`src/rtl/oscope_pkg.sv`:
```
// Shared types and widths for the oscilloscope capture path.
package oscope_pkg;

    localparam int DATA_W        = 8;
    localparam int ADDR_W        = 15;
    localparam int DEPTH_DEFAULT = 25000;

    typedef enum logic [2:0] {
        IDLE,
        ARM,
        WAIT_TRIG,
        CAPTURE,
        READY
    } state_t;

endpackage

```
`src/rtl/trig_detect.sv`:
```
// Level-crossing detector: hit when the sample pair crosses level in the selected direction.
module trig_detect
    import oscope_pkg::*;
(
    input  logic [DATA_W-1:0] prev,
    input  logic [DATA_W-1:0] cur,
    input  logic [DATA_W-1:0] level,
    input  logic              rising,
    output logic              hit
);

    always_comb begin
        if (rising) hit = (prev < level) && (cur >= level);
        else        hit = (prev > level) && (cur <= level);
    end

endmodule

```
`src/rtl/capture_ctrl.sv`:
```
// Triggered capture controller: arms, waits for a level crossing, writes DEPTH samples, hands off to the Pi.
// Optional forced trigger after a timeout when CAPTURE_CTRL_AUTO_TRIG_EN is defined.
module capture_ctrl
    import oscope_pkg::*;
#(
    parameter int DEPTH        = DEPTH_DEFAULT,
    parameter int AUTO_TIMEOUT = 65535
) (
    input  logic              osc_clk,
    input  logic              reset,
    input  logic              run,
    input  logic              sample_valid,
    input  logic [DATA_W-1:0] sample_data,
    input  logic [DATA_W-1:0] trig_level,
    input  logic              trig_rising,
    input  logic              pi_done,
    output logic              wr_en,
    output logic [ADDR_W-1:0] wr_addr,
    output logic [DATA_W-1:0] wr_data,
    output logic              pi_signal_flag,
    output logic              auto_trig
);

    if (DEPTH < 1 || DEPTH > (1 << ADDR_W) || AUTO_TIMEOUT < 1) begin : g_param_check
        $error("capture_ctrl: DEPTH or AUTO_TIMEOUT out of range");
    end

    state_t            state, next_state;
    logic [ADDR_W-1:0] wr_cnt;
    logic [DATA_W-1:0] prev_sample;
    logic [2:0]        pi_sync;
    logic              pi_edge;
    logic              hit;
    logic              forced;
    logic              trig_fire;
    logic              cap_wr;
    logic              last_wr;

    trig_detect u_trig_detect (
        .prev   (prev_sample),
        .cur    (sample_data),
        .level  (trig_level),
        .rising (trig_rising),
        .hit    (hit)
    );

    // pi_sync[1:0] is the synchronizer; pi_sync[2] is the delayed copy for edge detection
    always_ff @(posedge osc_clk or posedge reset) begin
        if (reset) pi_sync <= '0;
        else       pi_sync <= {pi_sync[1:0], pi_done};
    end
    assign pi_edge = pi_sync[1] & ~pi_sync[2];

    always_ff @(posedge osc_clk or posedge reset) begin
        if (reset) state <= IDLE;
        else       state <= next_state;
    end

    always_comb begin
        next_state = state;
        case (state)
            IDLE:      if (run) next_state = ARM;
            ARM: begin
                if (!run)              next_state = IDLE;
                else if (sample_valid) next_state = WAIT_TRIG;
            end
            WAIT_TRIG: begin
                if (!run)           next_state = IDLE;
                else if (trig_fire) next_state = last_wr ? READY : CAPTURE;
            end
            CAPTURE:   if (last_wr) next_state = READY;
            READY:     if (pi_edge) next_state = run ? ARM : IDLE;
            default:   next_state = IDLE;
        endcase
    end

    always_comb begin
        pi_signal_flag = (state == READY);
        trig_fire      = (state == WAIT_TRIG) && run && sample_valid && (hit || forced);
        cap_wr         = (state == CAPTURE) && sample_valid;
        last_wr        = (trig_fire && DEPTH == 1) ||
                         (cap_wr && wr_cnt == ADDR_W'(DEPTH - 1));
    end

    // wr_cnt is the next write address; the final write moves to READY so it never wraps
    always_ff @(posedge osc_clk or posedge reset) begin
        if (reset) begin
            wr_en       <= 1'b0;
            wr_addr     <= '0;
            wr_data     <= '0;
            wr_cnt      <= '0;
            prev_sample <= '0;
        end else begin
            wr_en <= trig_fire | cap_wr;
            if (trig_fire) begin
                wr_addr <= '0;
                wr_data <= sample_data;
                wr_cnt  <= ADDR_W'(1);
            end else if (cap_wr) begin
                wr_addr <= wr_cnt;
                wr_data <= sample_data;
                wr_cnt  <= wr_cnt + ADDR_W'(1);
            end
            if (sample_valid && (state == ARM || state == WAIT_TRIG))
                prev_sample <= sample_data;
        end
    end

`ifdef CAPTURE_CTRL_AUTO_TRIG_EN
    localparam int TMO_W = $clog2(AUTO_TIMEOUT + 1);

    logic [TMO_W-1:0] tmo_cnt;

    assign forced = (tmo_cnt == TMO_W'(AUTO_TIMEOUT));

    always_ff @(posedge osc_clk or posedge reset) begin
        if (reset) begin
            tmo_cnt   <= '0;
            auto_trig <= 1'b0;
        end else begin
            if (state != WAIT_TRIG) tmo_cnt <= '0;
            else if (!forced)       tmo_cnt <= tmo_cnt + TMO_W'(1);
            if (trig_fire)                                auto_trig <= forced & ~hit;
            else if (next_state == ARM && state != ARM)   auto_trig <= 1'b0;
        end
    end
`else
    assign forced    = 1'b0;
    assign auto_trig = 1'b0;
`endif

endmodule

```
`config.mk`:
```
export PLATFORM = ihp-sg13g2
export DESIGN_NAME = capture_ctrl
export DESIGN_NICKNAME = d
export VERILOG_FILES = /design/src/rtl/oscope_pkg.sv /design/src/rtl/trig_detect.sv /design/src/rtl/capture_ctrl.sv
export SDC_FILE = /design/constraint.sdc
export NUM_CORES = 1
export LEC_CHECK = 0
export BUFFER_PORTS_ARGS = -buffer_cell sg13g2_buf_2
export CAP_MARGIN = 20
export CORE_UTILIZATION = 55
export CTS_BUF_LIST = sg13g2_buf_8
export CTS_CLUSTER_DIAMETER = 50
export DETAILED_ROUTE_END_ITERATION = 10
export PLACE_DENSITY = 0.79
export SYNTH_ARGS = -nofsm -noshare
export SYNTH_HDL_FRONTEND = slang
export SYNTH_HIERARCHICAL = 1
export SYNTH_SLANG_ARGS = --single-unit
export TNS_END_PERCENT = 1
```
`constraint.sdc`:
```
create_clock -name osc_clk -period 2.05 [get_ports osc_clk]
set_input_delay 0.1025 -clock osc_clk [delete_from_list [all_inputs] [get_ports osc_clk]]
set_output_delay 0.1025 -clock osc_clk [all_outputs]
set_load 0.01 [all_outputs]
```
Word level (Yosys, flattened, before mapping) --
Cells that the tools add are included.
Operators by class: bitwise logic cells 3, $add $sub $neg 1, eq/ne operators 10, reduce and logical (&&, ||, !) cells 12, $lt $le $gt $ge 4, muxes and demuxes 17
Operators with widths (count):
- $mux W15 | 4
- $mux W3 | 8
- $mux W8 | 2
- $add A15 B1 Y15 const B | 1
- $eq A15 B15 Y1 const B | 1
- $pmux W3 S5 | 1
- $ge A8 B8 Y1 | 1
- $gt A8 B8 Y1 | 1
- $le A8 B8 Y1 | 1
- $logic_and A1 B1 Y1 | 8
- $lt A8 B8 Y1 | 1
- $eq A3 B2 Y1 const B | 2
- $ne A3 B3 Y1 const B | 2
- $reduce_and A5 Y1 | 1
- $ne A2 B2 Y1 const B | 2
- $eq A3 B1 Y1 const B | 1
- $eq A3 B3 Y1 const B | 1
- $logic_not A3 Y1 | 1
- $mux W1 | 2
- $ne A2 B1 Y1 const B | 1
- $reduce_bool A2 Y1 | 1
- $and A1 B1 Y1 | 1
- $logic_or A1 B1 Y1 | 1
- $not A1 Y1 | 1
- $or A1 B1 Y1 | 1
Storage, ports and cells: bits in registers 53, word-level logic and storage cells 54, output and inout bits 26, input bits 22

Logic depth before layout (Yosys ltp) --
depth after elaboration 7, depth in mapped cells 13, mapped depth without buffers 12

Cells and area by module --
Netlist, hierarchy kept.
Modules (own cells, without submodules):
- capture_ctrl | seq. area each 2596.4 sq um, cells each 227, instances 1, area an instance 4412.5 sq um
- trig_detect | seq. area each 0.0 sq um, cells each 67, instances 1, area an instance 654.9 sq um

Worst setup path before layout --
No wires, ideal clock.
path type register to register, start register prev_sample[0], end register wr_cnt[13], period minus slack after synthesis 1.671 ns, stages on the path, launching flop included 13, buffers on the path 1, arrival 1.549 ns, library setup time 0.122 ns, path slack 0.379 ns, data required time 1.928 ns, cell sequence dfrbpq_1 nand2b_2 a221oi_1 a221oi_1 nand2b_1 a22oi_1 or3_1 o21ai_1 a21oi_1 or2_1 buf_4 nor4_1 mux2_1
Between the ends: cells in the longest elaborated chain, start to end 5, elaborated cells on any way between the ends 8, classes of those cells 2 x order compare; 2 x mux; 4 x reduce/logical
Ends and longest elaborated chain:
- start, declared | line capture_ctrl.sv:30 | logic [DATA_W-1:0] prev_sample;
- start signal, assigned | line capture_ctrl.sv:105 | prev_sample <= sample_data;
- $gt A8 B8 Y1 / $lt A8 B8 Y1 (equally long branches) | line trig_detect.sv:14, trig_detect.sv:13
- $logic_and A1 B1 Y1 (on tied branches) | line trig_detect.sv:14, trig_detect.sv:13
- $mux W1 (*) | line trig_detect.sv:13 | if (rising) hit = (prev < level) && (cur >= level);
- via hit | line capture_ctrl.sv:33 | logic hit;
- $logic_and A1 B1 Y1 (*) | line capture_ctrl.sv:79 | trig_fire = (state == WAIT_TRIG) && run && sample_valid && (hit || forced);
- $mux W15 / $reduce_bool A2 Y1 (equally long branches)
- end signal, assigned | line capture_ctrl.sv:102 | wr_cnt <= wr_cnt + ADDR_W'(1);
- end, declared | line capture_ctrl.sv:29 | logic [ADDR_W-1:0] wr_cnt;
Mark *: on every way through the listed nets, which the timed path passes. The rest lies on a longest branch. A chain may end at the register's enable or synchronous reset.

Worst setup path in the final report --
Ends and elaborated chain as after synthesis.

==> impl_results.md <==
* Die width at 131.0 um
* Clock-pin slew on the worst setup and hold paths at 0.03 ns
* First-pass GRT wire length at 14570 um
* Worst Path Buf+Inv at 1
* CP arrival at 1.92 ns
* Power Total at 3659 uW
* End of the worst register-to-register path: wr_cnt[13]
* Hold Crit Depth at 2
* Fin crit period at 1.868 ns
* Worst R2R Start: prev_sample[0]
* Share of cells above drive strength 1 at 17.91%
* Vias/cell at 6.278
* Row count at 25
* Post-synthesis xor/xnor area fraction at 2.864%
* Drt drc at 0
* Worst setup SP type: flip-flop
* Syn_nets at 316
* Yosys top cell area share at 51.24%
* Placed insts at 349
* Post-synthesis simple-gate area fraction at 22.38%
* Detail Route Antenna Nets at 0
* N_diodes at 0
* Worst Setup EP: wr_cnt[13]
* Worst EP required at 2.11 ns
* Iter 0 DRT Violations at 192
* Total Nets Final at 384
* Hold crit path type: primary input to flip-flop
* Slew @ Worst Pin at 0.3890 ns
* CTS tree: done
* Vias in the first global route at 2378
* Syn Area/Cell at 17.24 um2
* Clock Tree Buf Depth at 2
* Routed len/inst at 24.53 um
* Crit Path Class: flip-flop to flip-flop
* TAP cells at 0
* Final setup viols at 0
* Total Routing Usage GR at 7.431%
* Initial cell density of the core at 56.14%
* Crit Path Max Fanout at 7
* CP startpoint: prev_sample[0]
* # port buffers at 46
* CP max stage delay at 0.20 ns
* Skew-Pair Late Insertion Delay at 0.18 ns
* Yosys cell types at 32
* Post-synthesis compound-gate area fraction at 9.448%
* CTS buffer count at 9
* R2R depth at 12
* Max Cap Viol at 0
* Max-fanout violation count at 0
* Pwr Density at 633.6 mW/mm2
* Crit-path cells: nand2b_2 -> a221oi_1 -> a221oi_1 -> nand2b_1 -> a22oi_1 -> or3_1 -> o21ai_1 -> nand3b_1 -> nor2_2 -> buf_1 -> nor2_1 -> mux2_1
* Cell Area, Synth at 0.005068 mm2
* Synth area leaders: dfrbpq_1, mux2_1, o21ai_1
* Die height at 131.0 um
* Register area share after synthesis at 51.24%
* Final GP Congestion at 0.4831
* Mux contribution to synthesized area at 8.593%
* Syn-to-layout area delta at 13.96%
* Area of the die at 0.01716 mm2
* Slew Viols, Final at 0
* Largest net degree at the start of global routing at 9
* Final Cycle Share at 91.12%
* Largest family of logic cells by synthesized area: simple AND/OR/NAND/NOR gates
* Overflow after GRT at 0
* I/O pins at 48
* Max Clock Skew at 0.004591 ns
* Syn. warnings at 4
* Crit path max-delay cell type: dfrbpq_1
* Detailed placement HPWL at 6982 um
* Largest delay share family, worst path: simple AND/OR/NAND/NOR gates
* Fillcell total at 454
* Rel. slew slack at 84.49%
* Wirelength, routed at 8904 um
* Yosys top cell by area: dfrbpq_1
* Routed vias at 2279
* CP Capture Type: flip-flop
* Non-Filler Instances at 363
* CP dominant cell by count: a221oi_1
* Logic depth of the worst path, buffers included at 12
* Final Hold Vio Count at 0
* Initial DRT Pass Iterations at 4
* R2R setup slack at 0.18 ns
* Yosys reg bits at 53
* Peak VDD IR at 3.440 mV
* H-tree Lvls at 3
* Post_cts resized at 0
* Peak Freq at 535.3 MHz
* Core Region at 0.009027 mm2
* CTS sink cnt at 53
* Leak Pwr at 0.2370 uW
* Root buffer cell: buf_8
* Syn Inst Count at 294
* Initial antenna violation count at 0
* Status: finished clean
[Yosys cell counts]
cell type / instances
nor2_2: 2
nand2_1: 13
nor2b_1: 7
a21oi_1: 10
nor4_2: 4
or3_1: 1
nand3b_1: 5
xnor2_1: 6
nand3_1: 17
nor2_1: 22
or2_1: 6
or4_1: 3
mux2_1: 24
inv_2: 1
tielo: 1
nand2b_1: 12
nand4_1: 7
buf_4: 3
buf_2: 4
xor2_1: 4
buf_1: 5
inv_1: 27
nor3_1: 8
and2_1: 4
a21o_1: 3
dfrbpq_1: 53
nor4_1: 5
nor3_2: 1
nand2b_2: 1
a221oi_1: 4
a22oi_1: 6
o21ai_1: 25
[flip-flops by register name, summed over array words and instances, names as in the netlist]
name	count
pi_sync	3
state	3
wr_data	8
wr_en	1
prev_sample	8
wr_addr	15
wr_cnt	15
[per-layer routing]
layer	vias to the layer above	track usage, %	routed length (um)
Metal4	0	0.05511	192
Metal1	1196	-	-
Metal3	45	11.91	3995
Metal5	-	0	0
Metal2	1038	18.63	4717
[logic make-up after synthesis]
logic type      after synthesis
buf+inv                      40
simple gates                118
compound gates               48
mux                          24
xor+xnor                     10
other cells                   1
flops                        53
[power breakdown]
| part | switching, uW | internal (uW) | total, uW |
|---|---|---|---|
| logic | 448 | 469 | 918 |
| registers | 206 | 1960 | 2170 |
| clock network | 247 | 327 | 575 |
| total | 902 | 2760 | 3660 |
[layout make-up]
class                   count  area [um2]  area share (%)
flip-flops and latches     53        2596           44.96
repair buffers             69       595.1           10.30
tie cells                   1       7.258          0.1257
clock inverters             3       16.33          0.2828
multi-input cells         200        2194           37.98
inverters                  28       154.2           2.670
clock buffers               9       212.3           3.676
[through the flow]
stage	setup TNS [ns]	util, %	cell area, um2	hold slack [ns]	worst slack (ns)
detailed placement	0	61.19	5523	0.1866	0.1917
floorplan	0	-	5068	0.1347	0.3788
global route	-0.002268	63.98	5775	0.1292	-0.002268
finish	0	63.98	5775	0.1423	0.1820
global placement	0	61.19	5523	0.1852	0.2796
CTS	0	63.72	5752	0.005723	0.1831
[placed cells by master, fill, tap and decap left out, drive strengths merged]
cell type and instances:
o21ai 25, mux2 24, or3 1, nor4 9, a221oi 4, nor2b 7, or2 6, inv 31
or4 3, xor2 4, buf 77, a21o 3, a21oi 10, nor2 24, nand2 13, dfrbpq 53
dlygate4sd3 1, a22oi 6, nand3b 5, nand2b 13, tielo 1, nand3 17, nand4 7, nor3 9
and2 4, xnor2 6
[worst min path at each step]
stage	to	startpoint	slack (ns)
global placement	pi_sync[1]	pi_sync[0]	0.19
global route	wr_data[6]	sample_data[6]	0.13
detailed placement	pi_sync[1]	pi_sync[0]	0.19
floorplan	pi_sync[0]	pi_done	0.13
finish	wr_data[6]	sample_data[6]	0.14
CTS	pi_sync[0]	pi_done	0.006
[what timing repair did]
item                                   4_1_cts  5_1_grt
setup buffers                                0        1
endpoints found under the hold margin        0        1
setup endpoints to repair                    0        4
hold buffers                                 0        1
Note: power is estimated with default switching activity, not from simulation.
